===== src/rtl/calc_pkg.sv =====
// Shared calculator definitions: arithmetic-unit FSM states and default datapath width.
package calc_pkg;

  localparam int unsigned CALC_WIDTH = 4;

  typedef enum logic [1:0] {
    IDLE = 2'd0,
    RUN  = 2'd1,
    DONE = 2'd2
  } state_t;

endpackage


===== src/rtl/shift_add_multiplier.sv =====
// Sequential unsigned shift-and-add multiplier: one partial product per clock,
// 2*WIDTH-bit product and upper-half overflow flag returned on a valid/ready handshake.
module shift_add_multiplier
  import calc_pkg::*;
#(
  parameter int unsigned WIDTH = CALC_WIDTH
) (
  input  logic                 clk,
  input  logic                 rst_n,
  input  logic                 in_valid,
  output logic                 in_ready,
  input  logic [WIDTH-1:0]     multiplicand,
  input  logic [WIDTH-1:0]     multiplier,
  output logic                 out_valid,
  input  logic                 out_ready,
  output logic [2*WIDTH-1:0]   product,
  output logic                 overflow
);

  localparam int unsigned      CNT_W    = $clog2(WIDTH + 1);
  localparam logic [CNT_W-1:0] LAST_CNT = CNT_W'(WIDTH - 1);

  state_t               r_state;
  logic [2*WIDTH-1:0]   r_acc;
  logic [WIDTH-1:0]     r_mcand;
  logic [CNT_W-1:0]     r_count;
  logic                 r_in_ready;
  logic                 r_out_valid;
  logic [2*WIDTH-1:0]   r_product;
  logic                 r_overflow;

  logic [WIDTH:0]       w_sum;
  logic [2*WIDTH-1:0]   w_acc_next;

  // Adder carry lands in the accumulator MSB as the whole register shifts right.
  always_comb begin
    w_sum      = {1'b0, r_acc[2*WIDTH-1:WIDTH]} + (r_acc[0] ? {1'b0, r_mcand} : '0);
    w_acc_next = {w_sum, r_acc[WIDTH-1:1]};
  end

  always_ff @(posedge clk or negedge rst_n) begin
    if (!rst_n) begin
      r_state     <= IDLE;
      r_acc       <= '0;
      r_mcand     <= '0;
      r_count     <= '0;
      r_in_ready  <= 1'b1;
      r_out_valid <= 1'b0;
      r_product   <= '0;
      r_overflow  <= 1'b0;
    end else begin
      case (r_state)
        IDLE: begin
          if (in_valid && r_in_ready) begin
            r_mcand    <= multiplicand;
            r_acc      <= {{WIDTH{1'b0}}, multiplier};
            r_count    <= '0;
            r_in_ready <= 1'b0;
            r_state    <= RUN;
          end
        end
        RUN: begin
          r_acc   <= w_acc_next;
          r_count <= r_count + CNT_W'(1);
          // Outputs load from the final accumulator value so they are valid on DONE entry.
          if (r_count == LAST_CNT) begin
            r_state     <= DONE;
            r_out_valid <= 1'b1;
            r_product   <= w_acc_next;
            r_overflow  <= |w_acc_next[2*WIDTH-1:WIDTH];
          end
        end
        DONE: begin
          if (out_ready) begin
            r_state     <= IDLE;
            r_out_valid <= 1'b0;
            r_in_ready  <= 1'b1;
          end
        end
        default: r_state <= IDLE;
      endcase
    end
  end

  assign in_ready  = r_in_ready;
  assign out_valid = r_out_valid;
  assign product   = r_product;
  assign overflow  = r_overflow;

endmodule


===== config.mk =====
export PLATFORM = asap7
export DESIGN_NAME = shift_add_multiplier
export DESIGN_NICKNAME = d
export VERILOG_FILES = /design/src/rtl/calc_pkg.sv /design/src/rtl/shift_add_multiplier.sv
export SDC_FILE = /design/constraint.sdc
export NUM_CORES = 1
export LEC_CHECK = 0
export ABC_CLOCK_PERIOD_IN_PS = 270
export BUFFER_PORTS_ARGS = -buffer_cell BUFx2_ASAP7_75t_R
export CAP_MARGIN = 30
export CELL_PAD_IN_SITES_DETAIL_PLACEMENT = 1
export CELL_PAD_IN_SITES_GLOBAL_PLACEMENT = 1
export CORE_MARGIN = 1
export CORE_UTILIZATION = 46
export CORNER = BC
export DETAILED_ROUTE_END_ITERATION = 6
export GPL_ROUTABILITY_DRIVEN = 0
export PLACE_DENSITY = 0.89
export RECOVER_POWER = 50
export SYNTH_ARGS = -nofsm -noshare
export SYNTH_HDL_FRONTEND = slang
export SYNTH_SLANG_ARGS = --single-unit

===== constraint.sdc =====
# times in ps, capacitances in fF
create_clock -name clk -period 270 [get_ports clk]
set_input_delay 13.5 -clock clk [delete_from_list [all_inputs] [get_ports clk]]
set_output_delay 13.5 -clock clk [all_outputs]
set_load 1 [all_outputs]

==> impl_metrics.env, run 1 <==
export IMPL_power_density_nw_per_um2=30900
export IMPL_drt_first_pass_iters=3
export IMPL_cp_arrival_ps=288
export IMPL_die_w_microns=8.76
export IMPL_wl_per_cell_microns=1.61
export IMPL_synth_seq_cells=28
export IMPL_synth_area_leaders="DFFASRHQNx1 51%, OA21x2 7.8%, NAND2x1 5.8%"
export IMPL_worstHoldPathType="in2reg"
export IMPL_start_util_pct=48.4
export IMPL_fin_crit_sh_pct=92.8
export IMPL_crit_required_ps=308
export IMPL_tightest_slew_ps=85.8
export IMPL_postCtsSetupBuffers=0
export IMPL_dieHeight_microns=8.76
export IMPL_status="complete, no violations"
export IMPL_power_sequential_fraction_pct=38.9
export IMPL_final_cells=258
export IMPL_ys_warn_count=1
export IMPL_yosysMostFrequentCell="DFFASRHQNx1"
export IMPL_crit_path_start_kind="register"
export IMPL_slew_headroom_pct=73.2
export IMPL_htreeDepth=1
export IMPL_ant_nets=0
export IMPL_synthToLayoutAreaGrowth_pct=25.7
export IMPL_peakVddDrop_v=0.00544
export IMPL_holdCritStartpoint="multiplier[3]"
export IMPL_numPortBuffers=22
export IMPL_skew_ps=4.46
export IMPL_rows=24
export IMPL_clock_root_buffer="BUFx2"
export IMPL_crit_chain="OR3x1, INVx1, FAx1, FAx1, XNOR2x2, XNOR2x2, OR4x1, OA21x2"
export IMPL_clkTransAtPathRegs_ps=36
export IMPL_r2r_start="r_mcand[0]"
export IMPL_switching_share_pct=38.0
export IMPL_drt_iter0_drc=33
export IMPL_vias=1496
export IMPL_diodes=0
export IMPL_p_switching_mw=0.310
export IMPL_grt_usage_pct=7.17
export IMPL_worst_path_max_fanout=4
export IMPL_syn_avg_cell_area_sq_um=0.147
export IMPL_cts_num_sinks=28
export IMPL_path_depth=8
export IMPL_end_kind="register"
export IMPL_ys_types=29
export IMPL_crit_buf_inv=1
export IMPL_rr_worst_depth=8
export IMPL_pre_cts_slack_ps=24.9
export IMPL_dieArea_sq_um=76.7
export IMPL_overflow=0
export IMPL_fin_crit_ps=250
export IMPL_finalNetCount=225
export IMPL_seq_area_frac_synth_pct=50.6
export IMPL_cellLeakagePower_nw=11.7
export IMPL_syn_area_sq_um=21.0
export IMPL_power_share_clock_pct=9.7
export IMPL_setup_violations=0
export IMPL_viasPerCell=5.80
export IMPL_synth_top_area_share_pct=50.6
export IMPL_intPower_mw=0.506
export IMPL_yosysTopAreaCell="DFFASRHQNx1"
export IMPL_fmax_ghz=3.99
export IMPL_synthCells=143
export IMPL_grt_pass1_vias=1538
export IMPL_dp_hpwl_microns=302
export IMPL_grt_pass1_wl_microns=705
export IMPL_wl_microns=416
export IMPL_path_delay_family="adder cells"
export IMPL_hold_viol_final=0
export IMPL_setup_ws_ps=19.5
export IMPL_cts_tree="done"
export IMPL_async_reset_ff_share_pct=100
export IMPL_clk_path_buf_depth=2
export IMPL_dpl_cell_count=236
export IMPL_drive_above_1_share_pct=36.2
export IMPL_cap_violations=0
export IMPL_final_max_slew_viol_count=0
export IMPL_startpoint="r_mcand[0]"
export IMPL_critPathKind="reg2reg"
export IMPL_pin_count=23
export IMPL_drc_errors=0
export IMPL_rsz0062_at_grt="no"
export IMPL_numCtsBuffers=3
export IMPL_tns_ps=0
export IMPL_pwr_share_comb_pct=51.4
export IMPL_whs_path_depth=3
export IMPL_netlist_top_cells_count="28 x DFFASRHQNx1, 23 x INVx1, 16 x OA21x2"
export IMPL_clk_latency_ps=39
export IMPL_core_sq_um=43.4
export IMPL_critPathSlowestCell="DFFASRHQNx1"
export IMPL_critPathMaxStageDelay_ps=56
export IMPL_synth_ff_type="DFFASRHQNx1"
export IMPL_grt_max_degree=28
-- registers in the layout, summed over array words and instances (netlist names) --
signal	count
overflow	1
out_valid	1
in_ready	1
r_mcand	4
r_state	2
product	8
r_count	3
r_acc	8
-- layer usage --
metal / routed length, microns / track usage, % / part of all wire [%] / vias up
M3: 222 / 16.0 / 53 / 84
M4: 35 / 1.93 / 8.4 / 16
M1: - / - / - / 568
M2: 143 / 14.5 / 34 / 828
M7: 0 / 0 / 0 / -
M5: 15 / 2.19 / 3.6 / 0
M6: 0 / 0 / 0 / 0
-- power by group through the flow --
stage	combinational, mW	sequential [mW]	clock (mW)
after floorplan	0.365	0.308	0
after global placement	0.403	0.319	0
after detailed placement	0.413	0.322	0
after CTS	0.420	0.317	0.0800
after global routing	0.441	0.323	0.0836
final	0.420	0.317	0.0791
-- through the flow --
| stage | util (%) | hold WS (ps) | total power, mW | area (sq um) |
|---|---|---|---|---|
| 2_1_floorplan | - | -12.3 | 0.674 | 22.2 |
| 3_3_place_gp | 56.9 | 28.3 | 0.722 | 24.7 |
| 3_5_place_dp | 56.9 | 28.5 | 0.735 | 24.7 |
| 4_1_cts | 60.7 | 1.33 | 0.818 | 26.3 |
| 5_1_grt | 60.8 | 0.904 | 0.847 | 26.4 |
| 6_report | 60.8 | 1.11 | 0.816 | 26.4 |
-- worst register-to-register path, stage delays in order, from the launching register on --
cell and delay, ps:
DFFASRHQNx1 56, OR3x1 27, INVx1 11, FAx1 30
FAx1 29, XNOR2x2 27, XNOR2x2 27, OR4x1 26
OA21x2 17
-- cell families (layout without fill, tap and decap cells) --
kind of cell    count (synthesis)  after routing  share of synthesized area, %
xor+xnor                        2              2                          1.53
fa+ha+maj                       3              3                          2.57
buf+inv                        32             72                          9.10
other cells                     1             28                         0.208
simple gates                   34             34                          14.4
compound gates                 43             43                          21.6
flops                          28             28                          50.6
-- layout make-up --
cell class / count / area, sq um
well taps: 48 / 1.40
fillers: 337 / 17.0
clock buffers: 4 / 0.394
inverters: 24 / 1.06
repair buffers: 44 / 3.27
multi-input cells: 82 / 8.43
flip-flops and latches: 28 / 10.6
tie cells: 28 / 1.22
-- what timing repair did --
item | in CTS | in global routing
endpoints found under the setup margin | 0 | 0
hold endpoints to repair | 37 | 1
hold buffers | 17 | 1
resized for setup | 0 | 0
-- final timing paths --
kind	endpoint	slack, ps
max	overflow	20
min	r_acc[3]	1
min in group asynchronous	in_ready	8
max reg2reg	overflow	20
max in group asynchronous	r_acc[7]	217
min reg2reg	out_valid	39
-- cells in the final DEF (no fill, tap or decap) --
cell,n
AO21x2,1
AND2x2,1
NAND2x1,14
OA21x2,16
OR3x1,3
INVx2,1
AOI21x1,2
MAJx2,1
TIEHIx1,28
DFFASRHQNx1,28
AND3x1,4
OA211x2,1
BUFx3,4
NOR2x1,6
XNOR2x2,2
OR5x1,1
OAI22x1,1
AO32x1,4
AOI22x1,1
FAx1,2
BUFx8,1
AO21x1,12
OR4x1,1
INVx1,23
OAI21x1,3
BUFx2,43
OR2x2,3
AND4x1,1
OA22x2,2
Note: power is estimated with default switching activity, not from simulation.
==> run 2, diff against run 1 <==
CORE_ASPECT_RATIO = 1.75   (was unset)
==> run 2 against run 1 <==
Compared with the run above:
- non-clock buffer count shrank 4
- wire length grew 3.6%
- total power shrank 2.1%
- count of clock-buffer cells in the layout shrank 1
- clock power shrank 24%
- clock skew shrank 1.0 ps
- worst hold slack lost 0.41 ps
- highest routed layer unchanged
==> impl_metrics.env, run 2 (synthesis results as in run 1) <==
export IMPL_status="complete, no violations"
export IMPL_finalPower_mw=0.799
export IMPL_drc_errors=0
export IMPL_crit_buf_inv=1
export IMPL_critPathKind="reg2reg"
export IMPL_slew_headroom_pct=61.3
export IMPL_setup_violations=0
export IMPL_dpl_cell_count=251
export IMPL_final_max_slew_viol_count=0
export IMPL_path_delay_family="adder cells"
export IMPL_fin_crit_ps=247
export IMPL_worstHoldPathType="in2reg"
export IMPL_rsz0062_at_grt="no"
export IMPL_cts_tree="done"
export IMPL_wl_microns=431
export IMPL_clk_path_buf_depth=2
export IMPL_peakVddDrop_v=0.00773
export IMPL_final_cells=269
export IMPL_dieHeight_microns=10.9
export IMPL_fill_cells=342
export IMPL_finalNetCount=221
export IMPL_dp_hpwl_microns=334
export IMPL_skew_ps=3.42
export IMPL_crit_path_start_kind="register"
export IMPL_cellLeakagePower_nw=11.2
export IMPL_synthToLayoutAreaGrowth_pct=25.6
export IMPL_grt_pass1_wl_microns=713
export IMPL_rows=32
export IMPL_wl_per_cell_microns=1.60
export IMPL_crit_chain="OR3x1, INVx1, FAx1, FAx1, XNOR2x2, XNOR2x2, OR4x1, OA21x2"
export IMPL_fmax_ghz=4.04
export IMPL_diodes=0
export IMPL_clk_latency_ps=38
export IMPL_final_common_cell="BUFx2"
export IMPL_overflow=0
export IMPL_numCtsBuffers=3
export IMPL_dieArea_sq_um=77.7
export IMPL_cp_arrival_ps=287
export IMPL_grt_usage_pct=7.20
export IMPL_pre_cts_slack_ps=25.5
export IMPL_hold_viol_final=0
export IMPL_start_util_pct=47.9
export IMPL_tightest_slew_ps=124
export IMPL_grt_pass1_vias=1544
export IMPL_tns_ps=0
export IMPL_cts_num_sinks=28
export IMPL_worst_path_max_fanout=4
export IMPL_seq_area_sq_um=10.6
export IMPL_end_kind="register"
export IMPL_core_sq_um=43.9
export IMPL_die_w_microns=7.11
export IMPL_final_core_util_pct=60.1
export IMPL_drt_iter0_drc=33
export IMPL_critPathMaxStageDelay_ps=55
export IMPL_fin_crit_sh_pct=91.6
export IMPL_cap_violations=0
export IMPL_mostFrequentLayoutCells="40 x BUFx2, 28 x DFFASRHQNx1, 28 x TIEHIx1"
export IMPL_drt_first_pass_iters=3
export IMPL_setup_ws_ps=22.8
export IMPL_drive_above_1_share_pct=34.6
export IMPL_htreeDepth=1
export IMPL_ant_nets=0
export IMPL_clock_root_buffer="BUFx2"
export IMPL_numPortBuffers=22
export IMPL_viasPerCell=5.46
export IMPL_clkTransAtPathRegs_ps=33
export IMPL_critPathSlowestCell="DFFASRHQNx1"
export IMPL_multi_input_area_sq_um=8.43
export IMPL_grt_max_degree=28
export IMPL_vias=1469
export IMPL_pin_count=23
export IMPL_crit_required_ps=309
export IMPL_power_density_nw_per_um2=30300
## run 2: changes by cell type in the layout (fill, tap and decap cells not counted), sizes merged
cell  before  now
BUF       48   43
## run 2: per-layer routing
layer,routed length (microns),track usage (%),up-vias
M7,0,0,-
M2,126,12.6,822
M5,20,2.93,0
M3,263,17.4,64
M6,0,0,0
M1,-,-,559
M4,20,1.35,24
## run 2: worst min-delay path, delay by kind of cell
kind            cells  cell delay [ps]
compound gates      2               30
buf+inv             1               10
## run 2: what timing repair did
item,in CTS,in global routing
endpoints found under the setup margin,0,0
hold buffers,15,0
hold endpoints to repair,33,0
gates resized for setup,0,0
setup buffers,0,0
## run 2: worst paths after layout
kind	start	end	slack, ps	cells after the start
max	r_mcand[0]	overflow	23	8
min	multiplier[2]	r_acc[2]	0.7	3
max reg2reg	r_mcand[0]	overflow	23	8
min reg2reg	out_valid	out_valid	39	1
max in group asynchronous	rst_n	product[1]	218	5
min in group asynchronous	rst_n	in_ready	9	5
## run 2: stage by stage
stage,area [sq um],hold WS [ps]
finish,26.4,0.699
global route,26.4,0.0538
CTS,26.4,0.911
detailed placement,25.1,28.8
global placement,25.1,28.3
floorplan,22.2,-12.3
## run 2: power breakdown
group | internal (mW) | switching, mW | total (mW) | leakage, nW
logic | 0.222 | 0.199 | 0.422 | 7.92
clock network | 0.0154 | 0.0447 | 0.0600 | 0.130
registers | 0.250 | 0.0669 | 0.317 | 3.18
total | 0.488 | 0.311 | 0.799 | 11.2
## run 2: final cells by class
cell class / instances / area share (%)
Sequential cell: 28 / 40.2
Multi-Input combinational cell: 82 / 32.0
Timing Repair Buffer: 40 / 11.2
Tap cell: 64 / 7.08
Tie cell: 28 / 4.64
Inverter: 24 / 4.04
Clock buffer: 3 / 0.829
==> run 3, diff against run 2 <==
--- a/config.mk
+++ b/config.mk
@@ -14,7 +14,8 @@
 export CORE_MARGIN = 1
-export CORE_UTILIZATION = 46
+export CORE_UTILIZATION = 47
 export CORNER = BC
+export CTS_BUF_LIST = BUFx4_ASAP7_75t_R
 export DETAILED_ROUTE_END_ITERATION = 6
 export GPL_ROUTABILITY_DRIVEN = 0
-export PLACE_DENSITY = 0.89
+export PLACE_DENSITY = 0.9
 export RECOVER_POWER = 50
--- a/constraint.sdc
+++ b/constraint.sdc
@@ -4,2 +4,2 @@
 set_output_delay 13.5 -clock clk [all_outputs]
-set_load 1 [all_outputs]
+set_load 10 [all_outputs]
==> run 3 against run 2 <==
Compared with the run above:
- count of clock-buffer cells in the layout is the same
- global-route usage is 0.42 points lower
- sequential cell count stayed put
- sequential power about the same
- largest cell class unchanged
- highest routed layer unchanged
==> impl_metrics.env, run 3 (synthesis results as in run 1) <==
export IMPL_pwr_share_comb_pct=56.6
export IMPL_wl_per_cell_microns=1.48
export IMPL_ant_nets=0
export IMPL_r2r_start="r_mcand[0]"
export IMPL_skew_ps=2.13
export IMPL_critPathKind="reg2reg"
export IMPL_power_share_clock_pct=8.3
export IMPL_r2r_end="overflow"
export IMPL_grt_usage_pct=6.77
export IMPL_clk_path_buf_depth=2
export IMPL_intPower_mw=0.503
export IMPL_final_core_util_pct=61.6
export IMPL_crit_required_ps=310
export IMPL_reg2reg_slack_ps=22
export IMPL_numCtsBuffers=3
export IMPL_worstHoldPathType="in2reg"
export IMPL_diodes=0
export IMPL_setup_violations=0
export IMPL_setup_ws_ps=21.8
export IMPL_dp_hpwl_microns=304
export IMPL_gr_max_usage_layer="M3"
export IMPL_fin_crit_ps=248
export IMPL_fin_area_sq_um=26.7
export IMPL_holdCritStartpoint="multiplier[3]"
export IMPL_final_cells=273
export IMPL_holdPathEnd="r_acc[3]"
export IMPL_switching_share_pct=44.2
export IMPL_mostFrequentLayoutCells="40 x BUFx2, 28 x DFFASRHQNx1, 28 x TIEHIx1"
export IMPL_dpl_cell_count=251
export IMPL_grt_max_degree=28
export IMPL_slew_headroom_pct=62.9
export IMPL_cts_num_sinks=28
export IMPL_cp_arrival_ps=288
export IMPL_final_common_cell="BUFx2"
export IMPL_finalNetCount=224
export IMPL_rr_worst_depth=8
export IMPL_grt_pass1_wl_microns=682
export IMPL_whs_path_depth=3
export IMPL_final_max_slew_viol_count=0
export IMPL_pre_cts_slack_ps=26.7
export IMPL_pin_count=23
export IMPL_rsz0062_at_grt="no"
export IMPL_placedInstanceArea_sq_um=25.1
export IMPL_core_sq_um=43.4
export IMPL_fill_cells=344
export IMPL_dieArea_sq_um=76.5
export IMPL_multi_input_area_sq_um=8.43
export IMPL_cellLeakagePower_nw=11.5
export IMPL_rows=32
export IMPL_clkTransAtPathRegs_ps=21
export IMPL_seq_area_sq_um=10.6
export IMPL_grtUsagem3_pct=16.0
export IMPL_clock_root_buffer="BUFx4"
export IMPL_clk_latency_ps=41
export IMPL_drt_iter0_drc=36
export IMPL_hold_viol_final=0
export IMPL_worst_path_max_fanout=4
export IMPL_p_switching_mw=0.399
export IMPL_drive_above_1_share_pct=35.9
export IMPL_drt_first_pass_iters=2
export IMPL_fmax_ghz=4.03
export IMPL_synthToLayoutAreaGrowth_pct=27.4
export IMPL_wl_microns=404
export IMPL_power_sequential_fraction_pct=35.1
export IMPL_die_w_microns=7.05
export IMPL_viasPerCell=5.44
export IMPL_status="complete, no violations"
export IMPL_cap_violations=0
export IMPL_overflow=0
export IMPL_grtUsagem2_pct=12.9
export IMPL_drc_errors=0
export IMPL_tns_ps=0
export IMPL_end_kind="register"
export IMPL_grt_use_m4_pct=1.25
export IMPL_start_util_pct=48.4
export IMPL_htreeDepth=1
export IMPL_numPortBuffers=22
export IMPL_power_density_nw_per_um2=33700
export IMPL_peakVddDrop_v=0.00955
export IMPL_grt_pass1_vias=1564
export IMPL_tightest_slew_ps=119
export IMPL_fin_crit_sh_pct=91.9
export IMPL_vias=1484
export IMPL_dieHeight_microns=10.8
export IMPL_cts_tree="done"
export IMPL_crit_path_start_kind="register"
## run 3: metal layers
| metal | part of all wire (%) | vias to the layer above | wire length [microns] |
|---|---|---|---|
| M7 | 0 | - | 0 |
| M6 | 0 | 0 | 0 |
| M5 | 3.2 | 0 | 13 |
| M4 | 6.7 | 13 | 27 |
| M3 | 59 | 59 | 238 |
| M2 | 31 | 846 | 124 |
| M1 | - | 566 | - |
## run 3: how the worst max path moves through the flow
stage / depth (start not counted) / startpoint / end / slack [ps]
final: 8 / r_mcand[0] / overflow / 22
after global routing: 8 / r_acc[4] / overflow / 16
after CTS: 8 / r_mcand[0] / overflow / 23
after detailed placement: 8 / r_mcand[0] / overflow / 27
after global placement: 8 / r_mcand[0] / overflow / 33
after floorplan: 9 / r_acc[0] / overflow / 29
## run 3: what timing repair did
item	CTS	global route
setup buffers	0	0
resized for setup	0	0
hold buffers	18	0
hold endpoints to repair	37	0
## run 3: power groups by stage
stage	Clock [mW]	Sequential (mW)	Combinational [mW]
3_3_place_gp	0	0.318	0.493
3_5_place_dp	0	0.321	0.504
4_1_cts	0.0758	0.317	0.512
2_1_floorplan	0	0.308	0.454
6_report	0.0750	0.316	0.511
5_1_grt	0.0780	0.321	0.532
## run 3: critical path: stages, from the launching register on
cell and delay (ps):
DFFASRHQNx1 53, OR3x1 27, INVx1 11, FAx1 30, FAx1 28, XNOR2x2 27
XNOR2x2 27, OR4x1 26, OA21x2 17
## run 3: metrics by stage
stage	power, mW	hold WS, ps
after floorplan	0.762	-12.3
after CTS	0.905	0.0679
final	0.902	0.730
after global routing	0.931	0.183
after global placement	0.810	28.3
after detailed placement	0.826	28.6
## run 3: final cells by class
cell class,count,area share (%)
Tie cell,28,4.58
Sequential cell,28,39.7
Timing Repair Buffer,43,11.9
Tap cell,64,6.98
Clock buffer,3,1.15
Multi-Input combinational cell,82,31.5
Clock inverter,1,0.218
Inverter,24,3.98
